`src/rtl/ws2812b_pkg.sv`:
```
// Shared constants and types for the WS2812B line driver.
// Timing values assume a 20 MHz clock.
`timescale 1ns/1ps
package ws2812b_pkg;

    localparam int WORD_W     = 24;
    localparam int T0H_DEF    = 8;
    localparam int T1H_DEF    = 16;
    localparam int TBIT_DEF   = 25;
    localparam int TLATCH_DEF = 1200;

    localparam logic [1:0] S_IDLE  = 2'd0;
    localparam logic [1:0] S_HIGH  = 2'd1;
    localparam logic [1:0] S_LOW   = 2'd2;
    localparam logic [1:0] S_LATCH = 2'd3;

    typedef struct packed {
        logic [WORD_W-1:0] data;
        logic              lat;
    } pixel_t;

endpackage

```
`src/rtl/ws2812b_bit_timer.sv`:
```
// Cycle counter for one bit slot or the latch gap.
// Flags are one cycle ahead so the registered led lines up.
`timescale 1ns/1ps
module ws2812b_bit_timer
    import ws2812b_pkg::*;
#(
    parameter int T0H    = T0H_DEF,
    parameter int T1H    = T1H_DEF,
    parameter int TBIT   = TBIT_DEF,
    parameter int TLATCH = TLATCH_DEF,
    parameter int CW     = $clog2(TLATCH)
) (
    input  logic clk20,
    input  logic reset,
    input  logic clr,
    input  logic bit_val,
    output logic hi_done,
    output logic bit_done,
    output logic latch_done
);

    localparam logic [CW-1:0] HI0_END = CW'(T0H - 1);
    localparam logic [CW-1:0] HI1_END = CW'(T1H - 1);
    localparam logic [CW-1:0] BIT_END = CW'(TBIT - 1);
    localparam logic [CW-1:0] LAT_END = CW'(TLATCH - 1);

    logic [CW-1:0] cyc;

    always_ff @(posedge clk20 or posedge reset) begin
        if (reset) begin
            cyc <= '0;
        end else if (clr) begin
            cyc <= '0;
        end else begin
            cyc <= cyc + CW'(1);
        end
    end

    assign hi_done    = cyc >= (bit_val ? HI1_END : HI0_END);
    assign bit_done   = cyc == BIT_END;
    assign latch_done = cyc == LAT_END;

endmodule

```
`src/rtl/ws2812b_serializer.sv`:
```
// WS2812B single-wire serializer with a one-word holding register.
// Words chain without gaps while the hold is refilled in time.
`timescale 1ns/1ps
module ws2812b_serializer
    import ws2812b_pkg::*;
#(
    parameter int T0H    = T0H_DEF,
    parameter int T1H    = T1H_DEF,
    parameter int TBIT   = TBIT_DEF,
    parameter int TLATCH = TLATCH_DEF
) (
    input  logic              clk20,
    input  logic              reset,
    input  logic [WORD_W-1:0] data_in,
    input  logic              valid,
    input  logic              latch,
    output logic              ready,
    output logic              led
);

    logic [1:0]        state;
    logic [1:0]        state_n;
    pixel_t            hold;
    logic              hold_full;
    logic              hold_full_n;
    logic [WORD_W-1:0] shreg;
    logic [4:0]        bit_idx;
    logic              cur_lat;
    logic              acc;
    logic              load;
    logic              shift;
    logic              cyc_clr;
    logic              hi_done;
    logic              bit_done;
    logic              latch_done;

    assign acc         = valid && ready;
    assign hold_full_n = (hold_full && !load) || acc;

    ws2812b_bit_timer #(
        .T0H    (T0H),
        .T1H    (T1H),
        .TBIT   (TBIT),
        .TLATCH (TLATCH)
    ) u_timer (
        .clk20      (clk20),
        .reset      (reset),
        .clr        (cyc_clr),
        .bit_val    (shreg[WORD_W-1]),
        .hi_done    (hi_done),
        .bit_done   (bit_done),
        .latch_done (latch_done)
    );

    always_comb begin
        state_n = state;
        load    = 1'b0;
        shift   = 1'b0;
        cyc_clr = 1'b0;
        unique case (1'b1)
            (state == S_IDLE): begin
                cyc_clr = 1'b1;
                if (hold_full) begin
                    load    = 1'b1;
                    state_n = S_HIGH;
                end
            end
            (state == S_HIGH): begin
                if (hi_done) state_n = S_LOW;
            end
            (state == S_LOW): begin
                if (bit_done) begin
                    cyc_clr = 1'b1;
                    if (bit_idx != 5'd0) begin
                        shift   = 1'b1;
                        state_n = S_HIGH;
                    end else if (cur_lat) begin
                        state_n = S_LATCH;
                    end else if (hold_full) begin
                        // chain straight into the next word
                        load    = 1'b1;
                        state_n = S_HIGH;
                    end else begin
                        state_n = S_IDLE;
                    end
                end
            end
            (state == S_LATCH): begin
                if (latch_done) state_n = S_IDLE;
            end
            default: state_n = S_IDLE;
        endcase
    end

    always_ff @(posedge clk20 or posedge reset) begin
        if (reset) begin
            state     <= S_IDLE;
            hold      <= '0;
            hold_full <= 1'b0;
            ready     <= 1'b0;
            led       <= 1'b0;
            shreg     <= '0;
            bit_idx   <= '0;
            cur_lat   <= 1'b0;
        end else begin
            state     <= state_n;
            hold_full <= hold_full_n;
            ready     <= !hold_full_n;
            led       <= (state_n == S_HIGH);
            if (acc) begin
                hold <= '{data: data_in, lat: latch};
            end
            if (load) begin
                shreg   <= hold.data;
                cur_lat <= hold.lat;
                bit_idx <= 5'(WORD_W - 1);
            end else if (shift) begin
                shreg   <= {shreg[WORD_W-2:0], 1'b0};
                bit_idx <= bit_idx - 5'd1;
            end
        end
    end

endmodule
```
`config.mk`:
```
export PLATFORM = ihp-sg13g2
export DESIGN_NAME = ws2812b_serializer
export DESIGN_NICKNAME = d
export VERILOG_FILES = /design/src/rtl/ws2812b_pkg.sv /design/src/rtl/ws2812b_bit_timer.sv /design/src/rtl/ws2812b_serializer.sv
export SDC_FILE = /design/constraint.sdc
export NUM_CORES = 1
export LEC_CHECK = 0
export BUFFER_PORTS_ARGS = -buffer_cell sg13g2_buf_1
export CAP_MARGIN = 10
export CORE_UTILIZATION = 30
export CTS_CLUSTER_SIZE = 8
export DETAILED_ROUTE_END_ITERATION = 16
export GPL_TIMING_DRIVEN = 0
export PLACE_DENSITY = 0.59
export REMOVE_ABC_BUFFERS = 1
export SLEW_MARGIN = 40
export SYNTH_ARGS = -nofsm -noshare
export SYNTH_HDL_FRONTEND = slang
export SYNTH_SLANG_ARGS = --single-unit
```
`constraint.sdc`:
```
create_clock -name clk20 -period 2.31 [get_ports clk20]
set_input_delay 0.5775 -clock clk20 [delete_from_list [all_inputs] [get_ports clk20]]
set_output_delay 0.5775 -clock clk20 [all_outputs]
set_load 0.005 [all_outputs]
```
**Word-level counts from Yosys, hierarchy flattened**

Cells that the tools add are included.

- Word-level logic and storage cells: 51
- Input port bits: 28
- Output and inout bits: 2
- Register bits after elaboration: 71

- Add/subtract/negate cells: 2
- Reduce and logical (&&, ||, !) cells: 8
- Equal/unequal tests: 6
- Muxes and demuxes: 24
- Order comparisons: 1

Operators with widths:

| operator | count |
|---|---|
| $mux W24 | 2 |
| $mux W2 | 6 |
| $add A11 B1 Y11 const B | 1 |
| $eq A11 B11 Y1 const B | 1 |
| $eq A11 B5 Y1 const B | 1 |
| $ge A11 B11 Y1 | 1 |
| $mux W11 | 1 |
| $mux W5 | 2 |
| $mux W1 | 9 |
| $pmux W2 S4 | 1 |
| $reduce_bool A5 Y1 | 1 |
| $sub A5 B1 Y5 const B | 1 |
| $eq A2 B1 Y1 const B | 2 |
| $eq A2 B2 Y1 const B | 2 |
| $mux W4 | 1 |
| $pmux W1 S2 | 2 |
| $logic_and A1 B1 Y1 | 2 |
| $logic_not A1 Y1 | 2 |
| $logic_not A2 Y1 | 1 |
| $reduce_bool A2 Y1 | 1 |
| $logic_or A1 B1 Y1 | 1 |

**Longest topological paths before layout**

Gate-level depths: netlist of run 1.

- Depth after elaboration: 9
- Gate-level depth with buffers: 7
- Mapped depth without buffers: 5

**Hierarchy**

From an unflattened synthesis of run 1, not the netlist that was laid out.

- Cells, all modules: 266
- Area total of the unflattened synthesis: 6,045.5 µm²

By module, submodules not included:

| module | cells an instance | instances | sequential area each (µm²) | area an instance (µm²) |
|---|---|---|---|---|
| ws2812b_serializer | 199 | 1 | 2,939.3 | 4,958.7 |
| ws2812b_bit_timer | 67 | 1 | 538.9 | 1,086.8 |

**Worst setup path after synthesis of run 1**

OpenSTA, ideal clock, no wires.

- Kind: input -> register
- From: in valid
- To: reg hold[10] (netlist bit)
- Arrival time: 1,195 ps
- Setup time: 122 ps
- Slack: 994 ps
- Cell stages on the path: 4
- Data required time: 2,188 ps
- Path buffers: 2
- Cell sequence: nand2_1 > buf_1 > buf_1 > mux2_1

- Cells in the longest elaborated chain, start to end: 1

Ends and longest elaborated chain:

| item | RTL line | RTL |
|---|---|---|
| start: declaration | ws2812b_serializer.sv:15 | `input logic valid,` |
| $logic_and A1 B1 Y1 | ws2812b_serializer.sv:37 | `assign acc = valid && ready;` |
| end signal: assignment | ws2812b_serializer.sv:111 | `hold <= '{data: data_in, lat: latch};` |
| end: declaration | ws2812b_serializer.sv:23 | `pixel_t hold;` |

Every way passes these cells.
A chain may end at the register's enable or synchronous reset.

**Worst setup path after layout of run 1**

- From: reg u_timer.cyc[6]
- To: reg shreg[4]

- Cells in the longest elaborated chain, start to end: 4
- Elaborated cells on any way between the ends: 7
- Those cells by class: 1 x eq/ne; 5 x mux; 1 x reduce/logical

Ends and longest elaborated chain:

| item | RTL line | RTL |
|---|---|---|
| start: declaration | ws2812b_bit_timer.sv:27 | `logic [CW-1:0] cyc;` |
| start signal: assignment | ws2812b_bit_timer.sv:35 | `cyc <= cyc + CW'(1);` |
| $eq A11 B5 Y1 * | ws2812b_bit_timer.sv:40 | `assign bit_done = cyc == BIT_END;` |
| $mux W1 | ws2812b_serializer.sv:72 | `if (bit_done) begin` |
| $pmux W1 S2 / $mux W1 (equally long branches) | ws2812b_serializer.sv:60 | `unique case (1'b1)` |
| $mux W24 / $reduce_bool A2 Y1 (equally long branches) | - |  |
| end signal: assignment | ws2812b_serializer.sv:114 | `shreg <= hold.data;` |
| end signal: assignment | ws2812b_serializer.sv:118 | `shreg <= {shreg[WORD_W-2:0], 1'b0};` |
| end: declaration | ws2812b_serializer.sv:26 | `logic [WORD_W-1:0] shreg;` |

Mark *: on every way between the ends. The rest lies on a longest branch, timed or not.

==> qor.json, run 1 <==
{
  "synth.yosys.seq_area_share": {"value": 59.28, "unit": "%"},
  "tap-cell-count": {"value": 0},
  "drc_errors": {"value": 0},
  "cts_sinks": {"value": 71},
  "crit_path_max_incr_delay": {"value": 0.28, "unit": "ns"},
  "irDropWorstVdd": {"value": 4970, "unit": "uV"},
  "finalNetCount": {"value": 393},
  "critical_path.cell_chain": {"value": "or3_1 > or4_1 > nor2_2 > a21o_1 > buf_1 > buf_1 > buf_1 > a221oi_1"},
  "count_of_buffers_added_by_post_cts_timing_repair_for_setup": {"value": 0},
  "ctsHtreeMaxLevel": {"value": 4},
  "fanout_violations": {"value": 1},
  "area_delta_synth_final": {"value": 17.66, "unit": "%"},
  "worstHoldPathType": {"value": "reg2reg"},
  "ant_nets": {"value": 0},
  "reg2reg_end": {"value": "shreg[4]$_DFFE_PP0P_"},
  "regToRegStartpoint": {"value": "u_timer.cyc[6]$_DFF_PP0_"},
  "grt_start_max_net_pins": {"value": 17},
  "finalSetupViolations": {"value": 0},
  "metal2_length": {"value": 4936, "unit": "um"},
  "cellPowerDensity": {"value": 518.1, "unit": "mW/mm2"},
  "ctsRootBufferMaster": {"value": "sg13g2_buf_8"},
  "drv_cap": {"value": 0},
  "hold_critical_path_depth": {"value": 2},
  "drive_gt1_share": {"value": 6.452, "unit": "%"},
  "fp-row-count": {"value": 36},
  "detailed_place_hpwl": {"value": 6782, "unit": "um"},
  "warnings_from_yosys": {"value": 1},
  "finalCritPeriodShare": {"value": 75.74, "unit": "%"},
  "worst-path-max-fanout": {"value": 8},
  "p_leak": {"value": 794.8, "unit": "nW"},
  "critical_path_top_delay_cell": {"value": "sg13g2_or4_1"},
  "detail_route.wl_per_cell": {"value": 24.52, "unit": "um"},
  "hold_viol": {"value": 0},
  "worst_setup_path_end_kind": {"value": "flip-flop"},
  "critical_path_required": {"value": 2.46, "unit": "ns"},
  "global_placer_s_final_weighted_congestion": {"value": 0.4947},
  "yosys.area.top_type": {"value": "sg13g2_dfrbpq_1"},
  "hold_start": {"value": "shreg[15]$_DFFE_PP0P_"},
  "metal3_length": {"value": 4142, "unit": "um"},
  "flop_and_latch_count_out_of_synthesis": {"value": 71},
  "dr_total_vias": {"value": 2258},
  "run_status": {"value": "finished, violations left"},
  "placement.io_buffers": {"value": 29},
  "layout.cells.most_common": {"value": "sg13g2_dfrbpq_1"},
  "post_cts_resize_count": {"value": 0},
  "final_standard_cell_count_with_taps_included_and_fillers_excluded": {"value": 372},
  "fin_skew": {"value": 0.005980, "unit": "ns"},
  "initial_utilization": {"value": 30.98, "unit": "%"},
  "post_synthesis_instance_total": {"value": 302},
  "synth_ff_type": {"value": "sg13g2_dfrbpq_1"},
  "io_pins": {"value": 30},
  "violations": {"value": "max-fanout violations"},
  "grt-ovfl-total": {"value": 0},
  "gr-usage-all-layers": {"value": 4.359, "unit": "%"},
  "final.fill_count": {"value": 1181},
  "drt_via_density": {"value": 6.070},
  "core-area": {"value": 0.01894, "unit": "mm2"},
  "ys_types": {"value": 33},
  "critPathKind": {"value": "reg2reg"},
  "finalCriticalPeriod": {"value": 1.749, "unit": "ns"},
  "die_height": {"value": 174.9, "unit": "um"},
  "critical_path.most_common_cell": {"value": "sg13g2_buf_1"},
  "timing.max_slew.rel_slack": {"value": 87.18, "unit": "%"},
  "design_area": {"value": 0.006904, "unit": "mm2"},
  "tritoncts_clock_tree": {"value": "done"},
  "syn-mean-instance-area": {"value": 19.43, "unit": "um2"},
  "clock_latency": {"value": 0.29, "unit": "ns"},
  "numCtsBuffers": {"value": 17},
  "clkSlewWorstSetupHoldPaths": {"value": 0.03, "unit": "ns"},
  "num_antenna_cells": {"value": 0},
  "dp_cells": {"value": 346},
  "drt_pass1_iterations": {"value": 4},
  "wire_length_on_metal4": {"value": 45, "unit": "um"},
  "grt_setup_unrepaired": {"value": "false"},
  "fmaxAchievable": {"value": 0.5716, "unit": "GHz"},
  "antenna_found_initial": {"value": 0},
  "routed_wirelength": {"value": 9123, "unit": "um"},
  "worst_r2r_path_depth": {"value": 8},
  "via_count_of_the_first_global_routing_pass": {"value": 2432},
  "chipWidth": {"value": 174.9, "unit": "um"},
  "synthDominantCellAreaShare": {"value": 59.28, "unit": "%"},
  "placement.cell_area": {"value": 0.006105, "unit": "mm2"},
  "worst-endpoint-arrival": {"value": 1.90, "unit": "ns"},
  "slew_viol_final": {"value": 0},
  "critical_path.startpoint_type": {"value": "flip-flop"},
  "grt_pass1_wl": {"value": 15090, "unit": "um"},
  "cts-hold-fix-buffers": {"value": 0},
  "most-common-layout-cells": {"value": "sg13g2_dfrbpq_1, sg13g2_inv_1, sg13g2_buf_1"},
  "largest_cells_by_area_after_synthesis": {"value": "sg13g2_dfrbpq_1, sg13g2_mux2_1, sg13g2_a221oi_1"},
  "maximum_number_of_buffers_from_clock_root_to_sink": {"value": 2},
  "die_outline_area": {"value": 0.03057, "unit": "mm2"},
  "post_synth_instance_area": {"value": 0.005868, "unit": "mm2"},
  "worst-slew-pin-transition": {"value": 0.3214, "unit": "ns"},
  "rrSetupSlack": {"value": 0.56, "unit": "ns"},
  "endpoint_worst_hold": {"value": "shreg[15]$_DFFE_PP0P_"},
  "final_core_util": {"value": 36.45, "unit": "%"},
  "first_iter_violations": {"value": 131}
}
synth_stat cells, drive strengths merged, types with 3 or more instances:
| library cell | number |
|---|---|
| xnor2 | 6 |
| nand3 | 9 |
| a22oi | 3 |
| dfrbpq | 71 |
| mux2 | 28 |
| o21ai | 8 |
| nand2 | 11 |
| xor2 | 5 |
| and2 | 3 |
| inv | 51 |
| nor2 | 40 |
| buf | 12 |
| nor3 | 5 |
| a221oi | 21 |
| a21oi | 6 |
| nand2b | 5 |
| or3 | 6 |
kinds of logic after synthesis:
family | after synthesis | synth area share [%]
xor+xnor | 11 | 2.721
buf+inv | 63 | 7.607
flops | 71 | 59.28
simple gates | 89 | 13.17
compound gates | 40 | 8.533
mux | 28 | 8.689
metal layers:
metal / part of all wire (%) / track usage (%) / up-vias
Metal1: - / - / 1206
Metal2: 54 / 10.57 / 1033
Metal3: 45 / 7.223 / 19
Metal4: 0.49 / 0 / 0
Metal5: 0 / 0 / -
final cells by class:
| class | count | area (um2) | share of cell area (%) |
|---|---|---|---|
| sequential | 71 | 3478 | 50.38 |
| inverter | 51 | 277.6 | 4.021 |
| multi-input combinational | 168 | 1943 | 28.15 |
| clock buffer | 17 | 749.3 | 10.85 |
| timing repair buffer | 56 | 406.4 | 5.887 |
| clock inverter | 9 | 48.99 | 0.7096 |
critical path: cells and delay by family, from the launching register on:
family,cells,cell delay (ns)
AO/OA/AOI/OAI,2,0.26
flip-flops,1,0.20
buffers and inverters,3,0.49
AND/OR/NAND/NOR,3,0.65
power by group:
part	switching, mW	internal (mW)	total (mW)
clock	0.423	1.05	1.47
sequential	0.0576	1.88	1.93
combinational	0.0677	0.106	0.174
total	0.549	3.03	3.58
metrics by stage:
step	TNS (ns)	power, mW	setup WS [ns]	hold slack [ns]
2_1_floorplan	0	2.069	0.2869	0.2714
3_3_place_gp	-14.28	2.120	-0.2244	0.2888
3_5_place_dp	0	2.126	0.5702	0.2923
4_1_cts	0	3.604	0.5515	0.2959
5_1_grt	0	3.692	0.3811	0.3077
6_report	0	3.577	0.5605	0.2968
flip-flops by register name, indices dropped and copies added (netlist names):
register / cells
bit_idx: 5
u_timer.cyc: 11
led: 1
hold: 25
state: 2
cur_lat: 1
hold_full: 1
ready: 1
shreg: 24
worst max path at each step:
stage                        startpoint                endpoint  slack [ns]  cells past startpoint
2_1_floorplan                     reset  bit_idx[0]$_DFFE_PP0P_        0.29                      1
3_3_place_gp                      reset    hold[10]$_DFFE_PP0P_       -0.22                      2
3_5_place_dp   u_timer.cyc[6]$_DFF_PP0_    shreg[4]$_DFFE_PP0P_        0.57                      8
4_1_cts        u_timer.cyc[6]$_DFF_PP0_    shreg[4]$_DFFE_PP0P_        0.55                      8
5_1_grt        u_timer.cyc[3]$_DFF_PP0_    shreg[4]$_DFFE_PP0P_        0.38                      8
6_report       u_timer.cyc[6]$_DFF_PP0_    shreg[4]$_DFFE_PP0P_        0.56                      8
(Power assumes the default switching activity.)
==> run 2: changes to the inputs <==
ABC_AREA = 1   (was unset)
PLACE_DENSITY = 0.58   (was 0.59)
clock period = 1.63 ns   (was 2.31 ns; I/O delays follow)
==> run 2 against run 1 <==
Compared with the run above:
- the run still ends with max-fanout violations unresolved
- highest routed layer unchanged
- critical endpoint is now shreg[18]$_DFFE_PP0P_
- utilization fell by 0.15 points
- flip-flop and latch count unchanged
- final area rose by 9.1%
- worst hold slack worse by 0.014 ns
- critical path type unchanged
- non-clock buffer count increased by 22
==> qor.json, run 2 <==
{
  "run_status": {"value": "finished, violations left"},
  "violations": {"value": "max-fanout violations"},
  "worst-endpoint-arrival": {"value": 1.65, "unit": "ns"},
  "detailed_place_hpwl": {"value": 8245, "unit": "um"},
  "worst-slew-pin-transition": {"value": 0.2546, "unit": "ns"},
  "critical_path_top_delay_cell": {"value": "sg13g2_dfrbpq_1"},
  "area_delta_synth_final": {"value": 19.34, "unit": "%"},
  "antenna_found_initial": {"value": 0},
  "hold_ws": {"value": 0.2827, "unit": "ns"},
  "core-area": {"value": 0.02075, "unit": "mm2"},
  "tritoncts_clock_tree": {"value": "done"},
  "synth_ff_type": {"value": "sg13g2_dfrbpq_1"},
  "clock_latency": {"value": 0.29, "unit": "ns"},
  "grt_pass1_wl": {"value": 18110, "unit": "um"},
  "combined_area_of_the_multi_input_logic_cells": {"value": 0.002426, "unit": "mm2"},
  "grt_setup_unrepaired": {"value": "false"},
  "dp_cells": {"value": 465},
  "synthDominantCellAreaShare": {"value": 55.10, "unit": "%"},
  "global_placer_s_final_weighted_congestion": {"value": 0.4634},
  "post_synthesis_instance_total": {"value": 409},
  "drt_via_density": {"value": 5.611},
  "critPathKind": {"value": "reg2reg"},
  "numCtsBuffers": {"value": 17},
  "post_synth_most_frequent_cells": {"value": "sg13g2_nand2_1, sg13g2_dfrbpq_1, sg13g2_inv_1"},
  "hold_critical_path_depth": {"value": 1},
  "clkSlewWorstSetupHoldPaths": {"value": 0.03, "unit": "ns"},
  "maximum_number_of_buffers_from_clock_root_to_sink": {"value": 2},
  "critical_path.cell_chain": {"value": "nor2_2 > nand3_1 > buf_4 > nor2_1 > nand3_1 > nand2_1 > buf_8 > nor2_2 > buf_1 > buf_2 > nand2_1 > nand2_1"},
  "critical_path.startpoint_type": {"value": "flip-flop"},
  "reg2reg_end": {"value": "shreg[18]$_DFFE_PP0P_"},
  "finalSetupViolations": {"value": 0},
  "finalCritPeriodShare": {"value": 90.75, "unit": "%"},
  "syn-mean-instance-area": {"value": 15.43, "unit": "um2"},
  "worst_setup_path_end_kind": {"value": "flip-flop"},
  "critical_path_required": {"value": 1.80, "unit": "ns"},
  "fanout_violations": {"value": 1},
  "io_pins": {"value": 30},
  "most-common-layout-cells": {"value": "sg13g2_nand2_1, sg13g2_dfrbpq_1, sg13g2_buf_1"},
  "final_standard_cell_count_with_taps_included_and_fillers_excluded": {"value": 493},
  "finalSetupTns": {"value": 0, "unit": "ns"},
  "die_outline_area": {"value": 0.03242, "unit": "mm2"},
  "irDropWorstVdd": {"value": 9379, "unit": "uV"},
  "fmaxAchievable": {"value": 0.6760, "unit": "GHz"},
  "detail_route.wl_per_cell": {"value": 22.14, "unit": "um"},
  "timing.max_slew.rel_slack": {"value": 89.85, "unit": "%"},
  "ctsRootBufferMaster": {"value": "sg13g2_buf_8"},
  "ys_types": {"value": 22},
  "crit_path_max_incr_delay": {"value": 0.19, "unit": "ns"},
  "worst-path-max-fanout": {"value": 8},
  "dr_total_vias": {"value": 2766},
  "via_count_of_the_first_global_routing_pass": {"value": 2930},
  "hold_start": {"value": "u_timer.cyc[0]$_DFF_PP0_"},
  "warnings_from_yosys": {"value": 1},
  "largest_register_ff_count": {"value": 25},
  "final.fill_count": {"value": 1358},
  "first_iter_violations": {"value": 99},
  "dpl_worst_slack": {"value": -0.1918, "unit": "ns"},
  "grt_start_max_net_pins": {"value": 17},
  "routed_wirelength": {"value": 10920, "unit": "um"},
  "slew_viol_final": {"value": 0},
  "final_critical_path_setup_slack": {"value": 0.1508, "unit": "ns"},
  "design_area": {"value": 0.007533, "unit": "mm2"},
  "cellPowerDensity": {"value": 642.5, "unit": "mW/mm2"},
  "chipWidth": {"value": 180.1, "unit": "um"},
  "ctsHtreeMaxLevel": {"value": 4},
  "synth.most_common_cell": {"value": "sg13g2_nand2_1"},
  "post_synth_instance_area": {"value": 0.006312, "unit": "mm2"},
  "finalCriticalPeriod": {"value": 1.479, "unit": "ns"},
  "drive_gt1_share": {"value": 11.76, "unit": "%"},
  "fp-row-count": {"value": 38},
  "worstHoldPathType": {"value": "reg2reg"},
  "largest_registers": {"value": "hold (25), shreg (24), u_timer.cyc (11)"},
  "drc_errors": {"value": 0},
  "regToRegStartpoint": {"value": "bit_idx[0]$_DFFE_PP0P_"},
  "drv_cap": {"value": 0},
  "hold_viol": {"value": 0},
  "final_core_util": {"value": 36.30, "unit": "%"},
  "num_antenna_cells": {"value": 0},
  "design_power_total": {"value": 4.840, "unit": "mW"},
  "gr-usage-all-layers": {"value": 4.773, "unit": "%"},
  "cts_sinks": {"value": 71},
  "regMostFlops": {"value": "hold"},
  "tap-cell-count": {"value": 0},
  "finalNetCount": {"value": 514},
  "flop_and_latch_count_out_of_synthesis": {"value": 71},
  "initial_utilization": {"value": 30.42, "unit": "%"},
  "rrSetupSlack": {"value": 0.15, "unit": "ns"},
  "ant_nets": {"value": 0},
  "p_leak": {"value": 862.9, "unit": "nW"},
  "placement.io_buffers": {"value": 29},
  "worst_r2r_path_depth": {"value": 12},
  "yosys.area.top_type": {"value": "sg13g2_dfrbpq_1"},
  "grt-ovfl-total": {"value": 0},
  "synth.yosys.seq_area_share": {"value": 55.10, "unit": "%"},
  "fin_skew": {"value": 0.005330, "unit": "ns"},
  "placement.cell_area": {"value": 0.006670, "unit": "mm2"},
  "die_height": {"value": 180.1, "unit": "um"},
  "endpoint_worst_hold": {"value": "u_timer.cyc[0]$_DFF_PP0_"},
  "drt_pass1_iterations": {"value": 4},
  "area.sequential": {"value": 0.003478, "unit": "mm2"},
  "largest_cells_by_area_after_synthesis": {"value": "sg13g2_dfrbpq_1, sg13g2_nand2_1, sg13g2_nand4_1"},
  "layout.cells.most_common": {"value": "sg13g2_nand2_1"},
  "critical_path.most_common_cell": {"value": "sg13g2_nand2_1"}
}
-- run 2: changes by cell type after synthesis, sizes merged, moves of 6 or more --
cell,previous run,this run
nand2,11,136
mux2,28,5
nand4,2,24
a221oi,21,0
a21oi,6,22
inv,51,39
buf,12,20
nor3,5,12
or3,6,0
-- run 2: cell families after synthesis --
logic type,Yosys count,share of synthesized area (%)
xor+xnor,1,0.2300
flops,71,55.10
mux,5,1.437
compound gates,29,4.168
buf+inv,59,6.467
simple gates,244,32.60
-- run 2: repair_timing --
action                     CTS  global route
setup endpoints to repair   25            25
pin swaps                    2             2
resized for setup            7             7
hold buffers                 0             0
setup buffers                2             1
-- run 2: layout make-up --
| cell class | count | area share, % |
|---|---|---|
| Clock buffer | 17 | 9.947 |
| Clock inverter | 9 | 0.6503 |
| Inverter | 39 | 2.842 |
| Multi-Input combinational cell | 279 | 32.20 |
| Sequential cell | 71 | 46.17 |
| Timing Repair Buffer | 78 | 8.189 |
-- run 2: worst max-delay path by stage --
stage	start	endpoint	slack, ns	cells past startpoint
after floorplan	bit_idx[3]$_DFFE_PP0P_	shreg[17]$_DFFE_PP0P_	-0.33	8
after global placement	bit_idx[3]$_DFFE_PP0P_	shreg[17]$_DFFE_PP0P_	-1.18	8
after detailed placement	u_timer.cyc[5]$_DFF_PP0_	shreg[20]$_DFFE_PP0P_	-0.19	13
after CTS	state[1]$_DFF_PP0_	shreg[18]$_DFFE_PP0P_	0.01	11
after global routing	bit_idx[0]$_DFFE_PP0P_	shreg[18]$_DFFE_PP0P_	0.02	12
final	bit_idx[0]$_DFFE_PP0P_	shreg[18]$_DFFE_PP0P_	0.15	12
-- run 2: power by group --
part           internal (mW)  switching [mW]  total [mW]
logic                 0.0900           0.112       0.202
registers               2.51          0.0381        2.55
clock network           1.48           0.606        2.09
-- run 2: critical path, delay by kind of cell (launching register included) --
family | cells | cell delay (ns)
simple gates | 8 | 0.68
flops | 1 | 0.19
buf+inv | 4 | 0.47
-- run 2: per-layer routing --
layer   global-route usage (%)  vias up  wire length (um)
Metal5                       0        -                 0
Metal2                   12.13     1211              5823
Metal4                       0        0               311
Metal3                   7.491       43              4781
Metal1                       -     1512                 -
==> run 3: changes to the inputs <==
CELL_PAD_IN_SITES_DETAIL_PLACEMENT = 2   (was unset)
CELL_PAD_IN_SITES_GLOBAL_PLACEMENT = 2   (was unset)
CORE_UTILIZATION = 39   (was 30)
PLACE_DENSITY = 0.93   (was 0.58)
==> run 3 against run 2 <==
Compared with the run above:
- the run still ends with max-fanout violations unresolved
- setup slack lost 0.088 ns
- maximum frequency shrank 5.6%
- cell count rose by 1.2%
- non-clock buffer count up 6
- final area decreased by 3.6%
- highest routed layer is now Metal5
==> qor.json, run 3 (synthesis results as in run 2) <==
{
  "rrSetupSlack": {"value": 0.06, "unit": "ns"},
  "cts_sinks": {"value": 71},
  "timing.max_slew.rel_slack": {"value": 88.26, "unit": "%"},
  "maximum_number_of_buffers_from_clock_root_to_sink": {"value": 2},
  "finalSetupTns": {"value": 0, "unit": "ns"},
  "worst_setup_path_end_kind": {"value": "flip-flop"},
  "critical_path.most_common_cell": {"value": "sg13g2_nor2_2"},
  "worst-slew-pin-transition": {"value": 0.2943, "unit": "ns"},
  "drv_cap": {"value": 0},
  "dp_cells": {"value": 466},
  "finalNetCount": {"value": 520},
  "critical_path.cell_chain": {"value": "nor2_2 > nand3_1 > nor2_2 > buf_8 > nand3_1 > nand2_2 > buf_8 > nor2_2 > buf_4 > buf_4 > nand2_1 > nand2_1"},
  "critical_path_top_delay_cell": {"value": "sg13g2_dfrbpq_1"},
  "finalSetupViolations": {"value": 0},
  "crit_path_max_incr_delay": {"value": 0.22, "unit": "ns"},
  "ctsRootBufferMaster": {"value": "sg13g2_buf_4"},
  "ctsHtreeMaxLevel": {"value": 4},
  "critPathKind": {"value": "reg2reg"},
  "fmaxAchievable": {"value": 0.6380, "unit": "GHz"},
  "fp-row-count": {"value": 33},
  "metal3_length": {"value": 5429, "unit": "um"},
  "dr_total_vias": {"value": 3057},
  "via_count_of_the_first_global_routing_pass": {"value": 3270},
  "detailed_place_hpwl": {"value": 10130, "unit": "um"},
  "tritoncts_clock_tree": {"value": "done"},
  "top_layer": {"value": "Metal5"},
  "grt_start_max_net_pins": {"value": 17},
  "critical_path.startpoint_type": {"value": "flip-flop"},
  "gr-usage-all-layers": {"value": 7.483, "unit": "%"},
  "drt_pass1_iterations": {"value": 4},
  "hold_critical_path_depth": {"value": 3},
  "layout.cells.most_common": {"value": "sg13g2_nand2_1"},
  "grt_pass1_wl": {"value": 22460, "unit": "um"},
  "critical_path_required": {"value": 1.83, "unit": "ns"},
  "reg2reg_end": {"value": "shreg[20]$_DFFE_PP0P_"},
  "fanout_violations": {"value": 1},
  "slew_viol_final": {"value": 0},
  "hold_start": {"value": "data_in[13]"},
  "largest_registers": {"value": "hold (25), shreg (24), u_timer.cyc (11)"},
  "detail_route.wl_per_cell": {"value": 28.67, "unit": "um"},
  "hold_ws": {"value": 0.2542, "unit": "ns"},
  "final_standard_cell_count_with_taps_included_and_fillers_excluded": {"value": 499},
  "regMostFlops": {"value": "hold"},
  "regToRegStartpoint": {"value": "u_timer.cyc[5]$_DFF_PP0_"},
  "run_status": {"value": "finished, violations left"},
  "worst_r2r_path_depth": {"value": 12},
  "core-area": {"value": 0.01581, "unit": "mm2"},
  "violations": {"value": "max-fanout violations"},
  "drive_gt1_share": {"value": 13.23, "unit": "%"},
  "cts-hold-fix-buffers": {"value": 0},
  "placement.io_buffers": {"value": 29},
  "die_height": {"value": 162.2, "unit": "um"},
  "die_outline_area": {"value": 0.02632, "unit": "mm2"},
  "most-common-layout-cells": {"value": "sg13g2_nand2_1, sg13g2_buf_1, sg13g2_dfrbpq_1"},
  "routed_wirelength": {"value": 14310, "unit": "um"},
  "p_leak": {"value": 560.8, "unit": "nW"},
  "num_antenna_cells": {"value": 0},
  "global_placer_s_final_weighted_congestion": {"value": 0.4682},
  "drc_errors": {"value": 0},
  "worst-endpoint-arrival": {"value": 1.77, "unit": "ns"},
  "final.fill_count": {"value": 1055},
  "metal2_length": {"value": 8584, "unit": "um"},
  "irDropWorstVdd": {"value": 4596, "unit": "uV"},
  "tap-cell-count": {"value": 0},
  "chipWidth": {"value": 162.2, "unit": "um"},
  "worst-path-max-fanout": {"value": 8},
  "clkSlewWorstSetupHoldPaths": {"value": 0.03, "unit": "ns"},
  "finalCriticalPeriod": {"value": 1.567, "unit": "ns"},
  "fin_skew": {"value": 0.003802, "unit": "ns"},
  "clock_latency": {"value": 0.32, "unit": "ns"},
  "numCtsBuffers": {"value": 17},
  "wire_length_on_metal4": {"value": 285, "unit": "um"},
  "grt-ovfl-total": {"value": 0},
  "final_core_util": {"value": 45.96, "unit": "%"},
  "initial_utilization": {"value": 39.93, "unit": "%"},
  "worstHoldPathType": {"value": "in2reg"},
  "io_pins": {"value": 30},
  "finalCritPeriodShare": {"value": 96.16, "unit": "%"},
  "cellPowerDensity": {"value": 552.2, "unit": "mW/mm2"},
  "endpoint_worst_hold": {"value": "hold[14]$_DFFE_PP0P_"},
  "largest_register_ff_count": {"value": 25},
  "hold_viol": {"value": 0},
  "area_delta_synth_final": {"value": 15.09, "unit": "%"},
  "first_iter_violations": {"value": 219},
  "drt_via_density": {"value": 6.126},
  "ant_nets": {"value": 0},
  "antenna_found_initial": {"value": 0}
}
## run 3: repair_timing
action	4_1_cts	5_1_grt
setup endpoints to repair	27	24
pin swaps	1	3
setup buffers	4	6
resized for setup	11	14
## run 3: metal layers
metal	vias up	track usage (%)
Metal5	-	0
Metal2	1475	20.51
Metal1	1532	-
Metal3	48	10.58
Metal4	2	0
## run 3: final cells by class
cell class                 instances  area (um2)  share of cell area [%]
multi-input combinational        279        2429                   33.44
timing repair buffer              84       696.7                   9.590
inverter                          39       214.1                   2.947
clock buffer                      17       391.9                   5.395
clock inverter                     9       48.99                  0.6743
sequential                        71        3484                   47.95
## run 3: worst max path at each step
stage / startpoint / end / slack, ns / cells past startpoint
after global routing: u_timer.cyc[5]$_DFF_PP0_ / shreg[20]$_DFFE_PP0P_ / -0.03 / 12
final: u_timer.cyc[5]$_DFF_PP0_ / shreg[20]$_DFFE_PP0P_ / 0.06 / 12
after floorplan: bit_idx[3]$_DFFE_PP0P_ / shreg[17]$_DFFE_PP0P_ / -0.33 / 8
after CTS: u_timer.cyc[8]$_DFF_PP0_ / shreg[20]$_DFFE_PP0P_ / 0.03 / 12
after detailed placement: u_timer.cyc[4]$_DFF_PP0_ / shreg[20]$_DFFE_PP0P_ / -0.57 / 15
after global placement: bit_idx[3]$_DFFE_PP0P_ / shreg[23]$_DFFE_PP0P_ / -1.16 / 8
## run 3: report_power, final
group          total [mW]  internal (mW)  switching (mW)
Sequential           2.55           2.51          0.0426
Clock                1.25          0.754           0.496
Combinational       0.211         0.0903           0.120
## run 3: metrics by stage
stage               worst slack, ns  instance area (um2)  power (mW)
global route               -0.03079                 7265       4.155
floorplan                   -0.3326                 6118       2.704
CTS                         0.02935                 7161       4.040
finish                      0.06257                 7265       4.011
global placement             -1.158                 6329       2.762
detailed placement          -0.5707                 6677       2.783
## run 3: worst max-delay path, delay by kind of cell, from the launching register on
kind                   cells  cell delay (ns)
buffers and inverters      4             0.45
DFF                        1             0.22
and+or+nand+nor            8             0.77
